===== config.mk =====
export PLATFORM = asap7
export DESIGN_NAME = fetch_ctrl
export DESIGN_NICKNAME = d
export VERILOG_FILES = /design/src/rtl/fetch_ctrl.sv
export SDC_FILE = /design/constraint.sdc
export NUM_CORES = 1
export LEC_CHECK = 0
export ABC_AREA = 0
export BUFFER_PORTS_ARGS = -buffer_cell BUFx4_ASAP7_75t_R
export CORE_MARGIN = 1.2
export CORE_UTILIZATION = 57
export CORNER = TC
export DETAILED_ROUTE_END_ITERATION = 12
export GPL_TIMING_DRIVEN = 0
export PLACE_DENSITY = 0.94
export SLEW_MARGIN = 40
export SYNTH_ARGS = -nofsm -noshare
export SYNTH_HDL_FRONTEND = slang
export SYNTH_SLANG_ARGS = --single-unit
export TNS_END_PERCENT = 30

===== constraint.sdc =====
# times in ps, capacitances in fF
create_clock -name clk -period 479 [get_ports clk]
set_clock_uncertainty 5 [all_clocks]
set_input_delay 95.8 -clock clk [delete_from_list [all_inputs] [get_ports clk]]
set_output_delay 95.8 -clock clk [all_outputs]
set_load 0.5 [all_outputs]

===== src/rtl/fetch_ctrl.sv =====
// Instruction-fetch sequencer: owns the PC, fetches over req/ack, hands words to decode over valid/ready.
// Optional FETCH_PERF_EN adds fetch/flush performance counters.
module fetch_ctrl #(
    parameter int unsigned      WIDTH    = 32,
    parameter logic [WIDTH-1:0] RESET_PC = '0
) (
    input  logic             clk,
    input  logic             rst,
    input  logic             pcsrc,
    input  logic [WIDTH-1:0] branch_pc,
    input  logic [WIDTH-1:0] imm_op,
    output logic             mem_req,
    output logic [WIDTH-1:0] mem_addr,
    input  logic             mem_ack,
    input  logic [31:0]      mem_rdata,
    output logic             instr_valid,
    input  logic             instr_ready,
    output logic [31:0]      instr,
    output logic [WIDTH-1:0] instr_pc
`ifdef FETCH_PERF_EN
    ,
    output logic [31:0]      perf_fetch_cnt,
    output logic [31:0]      perf_flush_cnt
`endif
);

    localparam int unsigned DATA_W = 32;
    localparam int unsigned CNT_W  = 32;

    typedef enum logic [1:0] {
        IDLE  = 2'd0,
        REQ   = 2'd1,
        DRAIN = 2'd2,
        HOLD  = 2'd3
    } state_t;

    state_t             state_q, state_d;
    logic [WIDTH-1:0]   pc_q, pc_d;
    logic [WIDTH-1:0]   pend_q, pend_d;
    logic [WIDTH-1:0]   instr_pc_q, instr_pc_d;
    logic [DATA_W-1:0]  instr_q, instr_d;
    logic               valid_q, valid_d;
    logic               req_q, req_d;
    logic [WIDTH-1:0]   sum_c;
    logic [WIDTH-1:0]   target_c;

    // Redirect target is always word aligned
    assign sum_c    = branch_pc + imm_op;
    assign target_c = {sum_c[WIDTH-1:2], 2'b00};

    assign mem_addr    = pc_q;
    assign mem_req     = req_q;
    assign instr_valid = valid_q;
    assign instr       = instr_q;
    assign instr_pc    = instr_pc_q;

    always_ff @(posedge clk) begin
        if (!rst) begin
            state_q    <= IDLE;
            pc_q       <= RESET_PC;
            pend_q     <= '0;
            instr_pc_q <= '0;
            instr_q    <= '0;
            valid_q    <= 1'b0;
            req_q      <= 1'b0;
        end else begin
            state_q    <= state_d;
            pc_q       <= pc_d;
            pend_q     <= pend_d;
            instr_pc_q <= instr_pc_d;
            instr_q    <= instr_d;
            valid_q    <= valid_d;
            req_q      <= req_d;
        end
    end

    always_comb begin
        state_d    = state_q;
        pc_d       = pc_q;
        pend_d     = pend_q;
        instr_pc_d = instr_pc_q;
        instr_d    = instr_q;
        valid_d    = valid_q;

        case (state_q)
            IDLE: begin
                if (pcsrc) begin
                    pc_d = target_c;
                end else begin
                    state_d = REQ;
                end
            end
            REQ: begin
                if (mem_ack) begin
                    if (pcsrc) begin
                        pc_d    = target_c;
                        state_d = IDLE;
                    end else begin
                        instr_d    = mem_rdata;
                        instr_pc_d = pc_q;
                        valid_d    = 1'b1;
                        pc_d       = pc_q + WIDTH'(4);
                        state_d    = HOLD;
                    end
                end else if (pcsrc) begin
                    pend_d  = target_c;
                    state_d = DRAIN;
                end
            end
            // Keep the in-flight request stable until its ack, then take the latest redirect
            DRAIN: begin
                if (pcsrc) begin
                    pend_d = target_c;
                end
                if (mem_ack) begin
                    pc_d    = pcsrc ? target_c : pend_q;
                    state_d = IDLE;
                end
            end
            HOLD: begin
                if (pcsrc) begin
                    valid_d = 1'b0;
                    pc_d    = target_c;
                    state_d = IDLE;
                end else if (instr_ready) begin
                    valid_d = 1'b0;
                    state_d = REQ;
                end
            end
            default: begin
                valid_d = 1'b0;
                state_d = IDLE;
            end
        endcase

        req_d = (state_d == REQ) || (state_d == DRAIN);
    end

`ifdef FETCH_PERF_EN
    logic [CNT_W-1:0] fetch_cnt_q;
    logic [CNT_W-1:0] flush_cnt_q;

    // Count accepted transfers and every redirect cycle outside IDLE
    always_ff @(posedge clk) begin
        if (!rst) begin
            fetch_cnt_q <= '0;
            flush_cnt_q <= '0;
        end else begin
            if (state_q == HOLD && instr_ready && !pcsrc) begin
                fetch_cnt_q <= fetch_cnt_q + CNT_W'(1);
            end
            if (pcsrc && (state_q == REQ || state_q == DRAIN || state_q == HOLD)) begin
                flush_cnt_q <= flush_cnt_q + CNT_W'(1);
            end
        end
    end

    assign perf_fetch_cnt = fetch_cnt_q;
    assign perf_flush_cnt = flush_cnt_q;
`endif

endmodule


==> run_results.csv, run 1 <==
group,metric,value,unit
timing,period_share,98.0,%
floorplan,die_area,310,um^2
cts,clkSinkCount,132,
floorplan,core_area,225,um^2
power_and_ir_drop,p_leak,156,nW
worst_setup_path,cp-end-kind,"flop",
cts,numCtsBuffers,17,
power_and_ir_drop,pwr-share-seq,33.8,%
floorplan,rows,55,
timing,slew_headroom,70.8,%
detailed_routing,drc,0,
power_and_ir_drop,p_per_area,6800,nW/um^2
detailed_routing,dr_wl_m3,1550,um
worst_setup_path,rrSetupSlack,9,ps
logic_synthesis,seq_area_frac_synth,29.2,%
cts,clk_path_buf_depth,2,
worst_setup_path,cp_max_fo,7,
cts,cts_hold_buf,0,
worst_setup_path,crit_required,545,ps
power_and_ir_drop,p_sw,0.000303,W
logic_synthesis,synth-seq-cells,132,
placed_design,port_buffers,195,
global_routing,grt_overflow_total,0,
cts,cts_root_buffer,"BUFx4",
placed_design,dp_hpwl,2630,um
placed_design,dp_cells,1378,
worst_setup_path,critPathBufInv,1,
finish,layout_commonest_cell,"BUFx4",
power_and_ir_drop,p_int,0.000798,W
logic_synthesis,synth_top_area_share,29.2,%
cts,path_clk_slew,16,ps
timing,worst-slew-pin-transition,93.5,ps
detailed_routing,via_per_inst,7.98,
finish,mostFrequentLayoutCells,"BUFx4 (196), AO21x1 (145), DFFHQNx1 (132), OA211x2 (124), INVx1 (119)",
floorplan,die_h,17.6,um
global_routing,track_usage,12.5,%
worst_setup_path,critPathTopFamily,"simple AND/OR/NAND/NOR gates",
detailed_routing,post_drt_wl_per_cell,2.31,um
power_and_ir_drop,p_sw_share,27.5,%
worst_setup_path,crit_type,"reg -> reg",
finish,antennaDiodeCount,0,
placed_design,gp_congestion,0.598,
logic_synthesis,synthCells,1073,
logic_synthesis,yosysWarnings,1,
timing,hold_violations,0,
cts,cts_resized,0,
placed_design,post_dp_cell_area,155,um^2
worst_setup_path,critPathLaunchType,"flop",
timing,post-route-min-period,470,ps
logic_synthesis,netlist_top_cells_area,"DFFHQNx1 (29%), OA211x2 (11%), AO21x1 (9.6%)",
detailed_routing,wl_m4,492,um
worst_setup_path,crit_path_cell_trace,"OR5x1 > OR5x1 > BUFx3 > OR5x1 > OR4x1 > OR4x1 > XNOR2x1 > AO21x1 > OA21x2 > OA21x2",
detailed_routing,detail_route.first_pass.iterations,5,
logic_synthesis,synth_nets,1174,
run,drv_cap,0,
floorplan,io_pins,199,
worst_hold_path,hold_class,"in -> reg",
timing,fmax,2130,MHz
status,status,"complete, no violations",
logic_synthesis,postSynthAreaPerCell,0.123,um^2
detailed_routing,ant_nets,0,
power_and_ir_drop,pwr-share-clk,36.9,%
global_routing,grt_max_degree,17,
logic_synthesis,synth_cell_types,37,
logic_synthesis,synth.largest_area_cell,"DFFHQNx1",
worst_setup_path,crit_slowest_cell,"OR5x1",
cts,clkLatencyLatePin,85,ps
detailed_routing,drt-m2-wl,1100,um
global_routing,grt_pass1_wl,5050,um
finish,drive_gt1_share,51.6,%
finish,stdcell_count,1415,
worst_setup_path,worstPathArrival,536,ps
floorplan,initial_core_util,58.8,%
floorplan,fp.dieW,17.6,um
cts,htree_levels,4,
power_and_ir_drop,comb_power_share,29.3,%
timing,setup_violations,0,
detailed_routing,drtIter0Drc,370,
power_and_ir_drop,peakVddDrop,3.19,mV
worst_setup_path,cp_common_cell,"OR5x1",
cts,cts_tree,"done",
worst_setup_path,max_stage_delay,66,ps
timing,slew_violations,0,
detailed_routing,drt_wl_total,3270,um
global_routing,grt_pass1_vias,10200,
finish,final_cell_area,162,um^2
detailed_routing,vias,11300,
finish,syn_to_final_growth,22.7,%
logic_synthesis,synthesis.area,132,um^2
finish,nNetsFinal,1393,
[final timing paths]
| path | start | end | cells past startpoint |
|---|---|---|---|
| setup / recovery | mem_addr[5] | mem_addr[31] | 10 |
| setup reg to reg | mem_addr[5] | mem_addr[31] | 10 |
| hold reg to reg | pend_q[4] | pend_q[4] | 1 |
| hold / removal | mem_rdata[28] | instr[28] | 2 |
[cell type report]
class	count	area (um^2)
sequential	132	38.5
clock buffer	27	5.95
inverter	119	5.21
buffer	66	4.83
clock inverter	5	0.467
tap	110	3.21
timing repair buffer	200	20.3
fill	1043	62.6
multi-input combinational	756	83.4
[power by group through the flow]
stage	sequential (W)	clock, W	combinational, W
CTS	0.000372	0.000406	0.000320
global placement	0.000382	0	0.000314
global route	0.000373	0.000416	0.000334
detailed placement	0.000383	0	0.000318
floorplan	0.000381	0	0.000232
finish	0.000372	0.000406	0.000322
[kinds of logic (layout without fill, tap and decap cells)]
logic type	after synthesis	count (layout)	synth area share (%)
fa+ha+maj	30	30	2.98
xor+xnor	77	77	9.37
simple gates	243	243	16.6
compound gates	406	406	34.2
flops	132	132	29.2
buf+inv	185	417	7.60
[cells in the mapped netlist]
library cell,count
AO211x2,4
INVx1,119
BUFx3,1
AND5x1,2
OR2x2,15
OA21x2,48
AND4x1,8
AND2x2,66
AO221x1,25
MAJx2,30
AO21x1,145
OAI21x1,17
NAND2x1,64
NAND3x1,1
OA211x2,124
OA31x2,3
OR3x1,28
NOR2x1,14
XNOR2x1,1
NOR3x1,2
XOR2x2,46
OA22x2,2
AO32x1,10
AO22x1,1
AND3x1,28
AOI221x1,3
AOI22x1,1
AO222x2,1
DFFHQNx1,132
XNOR2x2,30
OR5x1,6
AO31x2,6
OR4x1,9
AOI21x1,12
OA33x2,1
BUFx2,65
OAI22x1,3
[state kept, by name, summed over array words and instances (netlist names)]
name / flops
instr: 32
state_q: 2
mem_req: 1
mem_addr: 32
instr_pc: 32
pend_q: 32
instr_valid: 1
[timing repair]
item / CTS / global route
endpoints found under the setup margin: 1 / 2
pin swaps: 1 / 1
setup buffers: 3 / 2
[metal layers]
| layer | vias to the layer above | GRT usage [%] |
|---|---|---|
| M7 | - | 0 |
| M1 | 4261 | - |
| M3 | 970 | 25.5 |
| M6 | 0 | 0 |
| M4 | 135 | 3.66 |
| M5 | 4 | 3.20 |
| M2 | 5917 | 28.3 |
[through the flow]
step	setup TNS [ps]	hold WS (ps)	worst slack (ps)	utilization, %	total power (W)
CTS	0	42.5	4.24	72.0	0.00110
finish	0	44.4	9.36	72.1	0.00110
global route	-0.103	40.3	-0.103	72.1	0.00112
floorplan	0	44.8	27.3	-	0.000612
detailed placement	-2.55	47.1	-2.55	69.1	0.000700
global placement	-0.818	45.6	-0.818	69.1	0.000696
Power figures use the tool's default switching activity.
==> run 2: changes to the inputs <==
- ABC_AREA: 0 -> 1
- CORE_UTILIZATION: 57 -> 58
- TNS_END_PERCENT: 30 -> default
==> run_results.csv, run 2 <==
group,metric,value,unit
timing,slew_violations,0,
logic_synthesis,synth_top_area_share,25.8,%
global_routing,track_usage,11.8,%
timing,fmax,2660,MHz
timing,worst-slew-pin-transition,80.7,ps
finish,layout_commonest_cell,"BUFx4",
placed_design,place_ws,91.0,ps
detailed_routing,drtIter0Drc,180,
floorplan,fp.dieW,18.5,um
global_routing,grt_pass1_wl,5320,um
detailed_routing,detail_route.first_pass.iterations,6,
logic_synthesis,synth_top_cells_by_count,"INVx1 (188), OA21x2 (157), DFFHQNx1 (132)",
logic_synthesis,netlist_top_cells_area,"DFFHQNx1 (26%), OA21x2 (11%), AOI21x1 (8.4%)",
logic_synthesis,synth-seq-cells,132,
logic_synthesis,synthCells,1287,
global_routing,grt_overflow_total,0,
floorplan,io_pins,199,
cts,cts_tree,"done",
finish,fillers,1188,
logic_synthesis,synth_comb_area_leader,"compound AO/OA/AOI/OAI gates",
finish,final_cell_area,179,um^2
worst_setup_path,crit_type,"reg -> reg",
worst_setup_path,critPathTopFamily,"buffers and inverters",
finish,syn_to_final_growth,19.7,%
logic_synthesis,yosysWarnings,1,
worst_setup_path,critPathLaunchType,"flop",
worst_setup_path,cp_max_fo,10,
power_and_ir_drop,peakVddDrop,4.40,mV
logic_synthesis,async_flop_share,0,%
timing,slew_headroom,74.8,%
worst_setup_path,worstPathArrival,439,ps
detailed_routing,post_drt_wl_per_cell,2.06,um
placed_design,port_buffers,196,
finish,mostFrequentLayoutCells,"BUFx4 (198), INVx1 (188), OA21x2 (157), DFFHQNx1 (132), NOR2x1 (119)",
logic_synthesis,synth.largest_area_cell,"DFFHQNx1",
run,drv_cap,0,
cts,cts_root_buffer,"BUFx4",
cts,htree_levels,4,
timing,post-route-min-period,377,ps
worst_setup_path,cp.depth,8,
timing,rsz0062_at_grt,"no",
detailed_routing,via_per_inst,7.19,
worst_setup_path,cp_common_cell,"NAND2x2",
logic_synthesis,synth_nets,1388,
finish,drive_gt1_share,39.3,%
cts,clk_path_buf_depth,2,
worst_setup_path,reg2regPathDepth,8,
logic_synthesis,synth_compound_area_share,35.0,%
detailed_routing,vias,11700,
detailed_routing,drt_wl_total,3360,um
logic_synthesis,seq_area_frac_synth,25.8,%
worst_setup_path,critPathBufInv,3,
timing,hold_violations,0,
floorplan,die_h,18.5,um
placed_design,post_dp_cell_area,173,um^2
finish,multiInputGateArea,97.8,um^2
worst_hold_path,hold_class,"in -> reg",
logic_synthesis,yosys.area_share.simple,22.4,%
cts,clkSinkCount,132,
placed_design,gp_congestion,0.575,
timing,setup-tns-final,0,ps
finish,nNetsFinal,1603,
cts,clkLatencyLatePin,85,ps
placed_design,dp_cells,1599,
worst_hold_path,min_path_cells,2,
floorplan,initial_core_util,59.7,%
floorplan,core_area,250,um^2
global_routing,grt_max_degree,17,
cts,cts_setup_buffers,0,
logic_synthesis,postSynthAreaPerCell,0.116,um^2
finish,stdcell_count,1630,
finish,ff_latch_area,38.5,um^2
placed_design,dp_hpwl,2840,um
timing,setup_ws,102,ps
timing,setup_violations,0,
detailed_routing,ant_nets,0,
status,status,"complete, no violations",
worst_setup_path,crit_required,541,ps
global_routing,grt_pass1_vias,10900,
power_and_ir_drop,p_leak,164,nW
logic_synthesis,synth_most_common_cell,"INVx1",
detailed_routing,drc,0,
logic_synthesis,synth_cell_types,39,
worst_setup_path,max_stage_delay,76,ps
floorplan,rows,58,
power_and_ir_drop,p_per_area,6260,nW/um^2
floorplan,die_area,340,um^2
cts,path_clk_slew,15,ps
cts,cts_hold_buf,0,
cts,cts_resized,0,
logic_synthesis,synth_xor_area_share,7.84,%
logic_synthesis,synth_adder_area_share,0.176,%
worst_setup_path,crit_path_cell_trace,"INVx1 > NAND2x2 > NAND2x2 > OA211x2 > NOR2x2 > INVx2 > BUFx3 > OAI22x1",
finish,antennaDiodeCount,0,
worst_setup_path,crit_slowest_cell,"DFFHQNx1",
logic_synthesis,synthesis.area,149,um^2
timing,period_share,78.6,%
worst_setup_path,cp-end-kind,"flop",
logic_synthesis,yosys_most_used_dff,"DFFHQNx1",
cts,numCtsBuffers,17,
run 2: cell types whose count changed after synthesis, moves of 69 or more:
| cell | before | now |
|---|---|---|
| OA21x2 | 48 | 157 |
| OA211x2 | 124 | 3 |
| INVx1 | 119 | 188 |
| NOR2x1 | 14 | 119 |
| OAI21x1 | 17 | 91 |
| AOI21x1 | 12 | 107 |
run 2: logic make-up after synthesis:
group / Yosys count
buf+inv: 255
compound gates: 476
simple gates: 349
xor+xnor: 73
fa+ha+maj: 2
flops: 132
run 2: final timing paths:
check | start | to | slack [ps]
max | state_q[1] | pend_q[26] | 102
min | mem_rdata[0] | instr[0] | 37
max reg2reg | state_q[1] | pend_q[26] | 102
min reg2reg | pend_q[28] | pend_q[28] | 47
run 2: cell type report:
| class | count | area share [%] |
|---|---|---|
| clock buffers | 28 | 3.29 |
| well taps | 116 | 1.89 |
| clock inverters | 3 | 0.122 |
| repair buffers | 196 | 11.2 |
| inverters | 205 | 5.17 |
| flip-flops and latches | 132 | 21.5 |
| plain buffers | 50 | 2.18 |
| multi-input cells | 900 | 54.7 |
run 2: where the power goes:
part           switching [W]  leakage [nW]  internal, W  total, W
Sequential         0.0000163          29.3     0.000356  0.000373
Combinational       0.000199           126     0.000160  0.000359
Clock               0.000131          9.05     0.000257  0.000388
run 2: per-stage QoR:
| stage | hold slack, ps | util [%] | power, W |
|---|---|---|---|
| finish | 36.6 | 71.5 | 0.00112 |
| detailed placement | 46.9 | 69.1 | 0.000739 |
| global route | 31.9 | 71.5 | 0.00115 |
| global placement | 46.2 | 69.1 | 0.000733 |
| CTS | 36.5 | 71.5 | 0.00112 |
| floorplan | 44.7 | - | 0.000649 |
run 2: layer usage:
metal | share of wire [%] | vias to the layer above | global-route usage [%] | wire length, um
M5 | 3.1 | 0 | 2.85 | 103
M7 | 0 | - | 0 | 0
M3 | 50 | 802 | 24.8 | 1670
M4 | 11 | 116 | 2.85 | 354
M2 | 37 | 6162 | 26.8 | 1230
M1 | - | 4634 | - | -
M6 | 0 | 0 | 0 | 0
==> run 3: changes to the inputs <==
- clock period: 479 -> 365 ps (I/O delays scaled with it)
==> run_results.csv, run 3 (synthesis gave the netlist of run 2 again) <==
group,metric,value,unit
status,status,"complete, no violations",
finish,layout_commonest_cell,"BUFx4",
cts,clkSinkCount,132,
worst_setup_path,startpoint,"state_q[0]",
worst_setup_path,worstPathArrival,422,ps
placed_design,dp_hpwl,2840,um
detailed_routing,drtIter0Drc,215,
floorplan,initial_core_util,59.7,%
worst_hold_path,holdCritStartpoint,"mem_rdata[14]",
worst_setup_path,critPathLaunchType,"flop",
finish,syn_to_final_growth,19.9,%
worst_hold_path,hold_end,"instr[14]",
timing,slew_violations,0,
global_routing,grt_max_degree,17,
power_and_ir_drop,power,0.00147,W
finish,drive_gt1_share,39.5,%
run,drv_cap,0,
finish,final_cell_area,179,um^2
floorplan,die_h,18.5,um
detailed_routing,vias,11700,
cts,clk_path_buf_depth,2,
detailed_routing,drc,0,
detailed_routing,drt_wl_total,3360,um
cts,numCtsBuffers,17,
worst_setup_path,rrSetupSlack,7,ps
timing,hold_violations,0,
timing,worst-slew-pin-transition,81.2,ps
cts,cts_root_buffer,"BUFx4",
detailed_routing,detail_route.first_pass.iterations,4,
cts,htree_levels,4,
power_and_ir_drop,p_leak,165,nW
finish,nNetsFinal,1606,
finish,stdcell_count,1633,
worst_hold_path,hold_class,"in -> reg",
worst_hold_path,min_path_cells,2,
worst_setup_path,cp_max_fo,10,
placed_design,dp_cells,1599,
timing,post-route-min-period,358,ps
timing,fmax,2790,MHz
timing,slew_headroom,74.6,%
placed_design,port_buffers,196,
cts,cts_tree,"done",
floorplan,io_pins,199,
timing,rsz0062_at_grt,"no",
worst_setup_path,timing.rr.start,"state_q[0]",
cts,clkLatencyLatePin,86,ps
global_routing,grt_pass1_wl,5320,um
worst_setup_path,r2r_end,"mem_addr[27]",
placed_design,gp_congestion,0.575,
global_routing,grt_pass1_vias,10900,
worst_setup_path,crit_required,429,ps
floorplan,core_area,250,um^2
detailed_routing,via_per_inst,7.16,
worst_setup_path,cp-end-kind,"flop",
floorplan,fp.dieW,18.5,um
floorplan,die_area,340,um^2
finish,antennaDiodeCount,0,
floorplan,rows,58,
detailed_routing,post_drt_wl_per_cell,2.06,um
power_and_ir_drop,peakVddDrop,5.77,mV
worst_setup_path,reg2regPathDepth,9,
global_routing,grt_overflow_total,0,
timing,period_share,98.1,%
power_and_ir_drop,p_per_area,8210,nW/um^2
cts,path_clk_slew,15,ps
placed_design,post_dp_cell_area,173,um^2
finish,mostFrequentLayoutCells,"BUFx4 (198), INVx1 (188), OA21x2 (157), DFFHQNx1 (131), NOR2x1 (119)",
timing,setup_violations,0,
detailed_routing,ant_nets,0,
worst_setup_path,crit_type,"reg -> reg",
global_routing,track_usage,11.8,%
## run 3: critical path: stages, from the launching register on
cell and delay [ps]:
DFFHQNx1 71, INVx1 33, NAND2x2 30, BUFx3 25, AO21x1 26, OA21x2 37
INVx2 23, BUFx2 41, AO21x1 33, AOI21x1 13
## run 3: per-layer routing
layer | vias up | GRT usage [%] | routed length, um
M1 | 4640 | - | -
M3 | 769 | 24.8 | 1670
M2 | 6167 | 26.8 | 1250
M6 | 0 | 0 | 0
M5 | 0 | 2.85 | 104
M4 | 124 | 2.85 | 339
M7 | - | 0 | 0
## run 3: repair_timing
item	4_1_cts	5_1_grt
pin swaps	0	2
setup buffers	0	3
hold buffers	0	0
setup endpoints to repair	6	29
resized for setup	1	0
## run 3: how the worst max path moves through the flow
stage	slack [ps]	cells past startpoint	endpoint
after detailed placement	-0.9	8	pend_q[9]
final	7	9	mem_addr[27]
after CTS	6	8	pend_q[26]
after global placement	2	8	pend_q[10]
after global routing	0.2	9	mem_addr[27]
after floorplan	49	8	pend_q[10]
## run 3: area by class of cell
class | instances | area [um^2]
fill | 1186 | 71.1
clock buffer | 28 | 5.89
clock inverter | 3 | 0.219
timing repair buffer | 199 | 20.3
multi-input combinational | 900 | 97.8
inverter | 205 | 9.24
sequential | 132 | 38.5
tap | 116 | 3.38
buffer | 50 | 3.91
## run 3: report_power, final
| group | switching [W] | leakage [nW] | internal [W] |
|---|---|---|---|
| logic | 0.000261 | 126 | 0.000211 |
| clock network | 0.000172 | 9.05 | 0.000338 |
| registers | 0.0000215 | 29.4 | 0.000468 |
## run 3: per-stage QoR
step / TNS (ps) / setup WS (ps) / util, % / hold slack, ps
6_report: 0 / 6.77 / 71.6 / 12.8
3_3_place_gp: 0 / 1.87 / 69.1 / 46.2
4_1_cts: 0 / 5.76 / 71.5 / 13.7
2_1_floorplan: 0 / 48.9 / - / 44.7
3_5_place_dp: -4.61 / -0.876 / 69.1 / 46.9
5_1_grt: 0 / 0.200 / 71.6 / 9.11
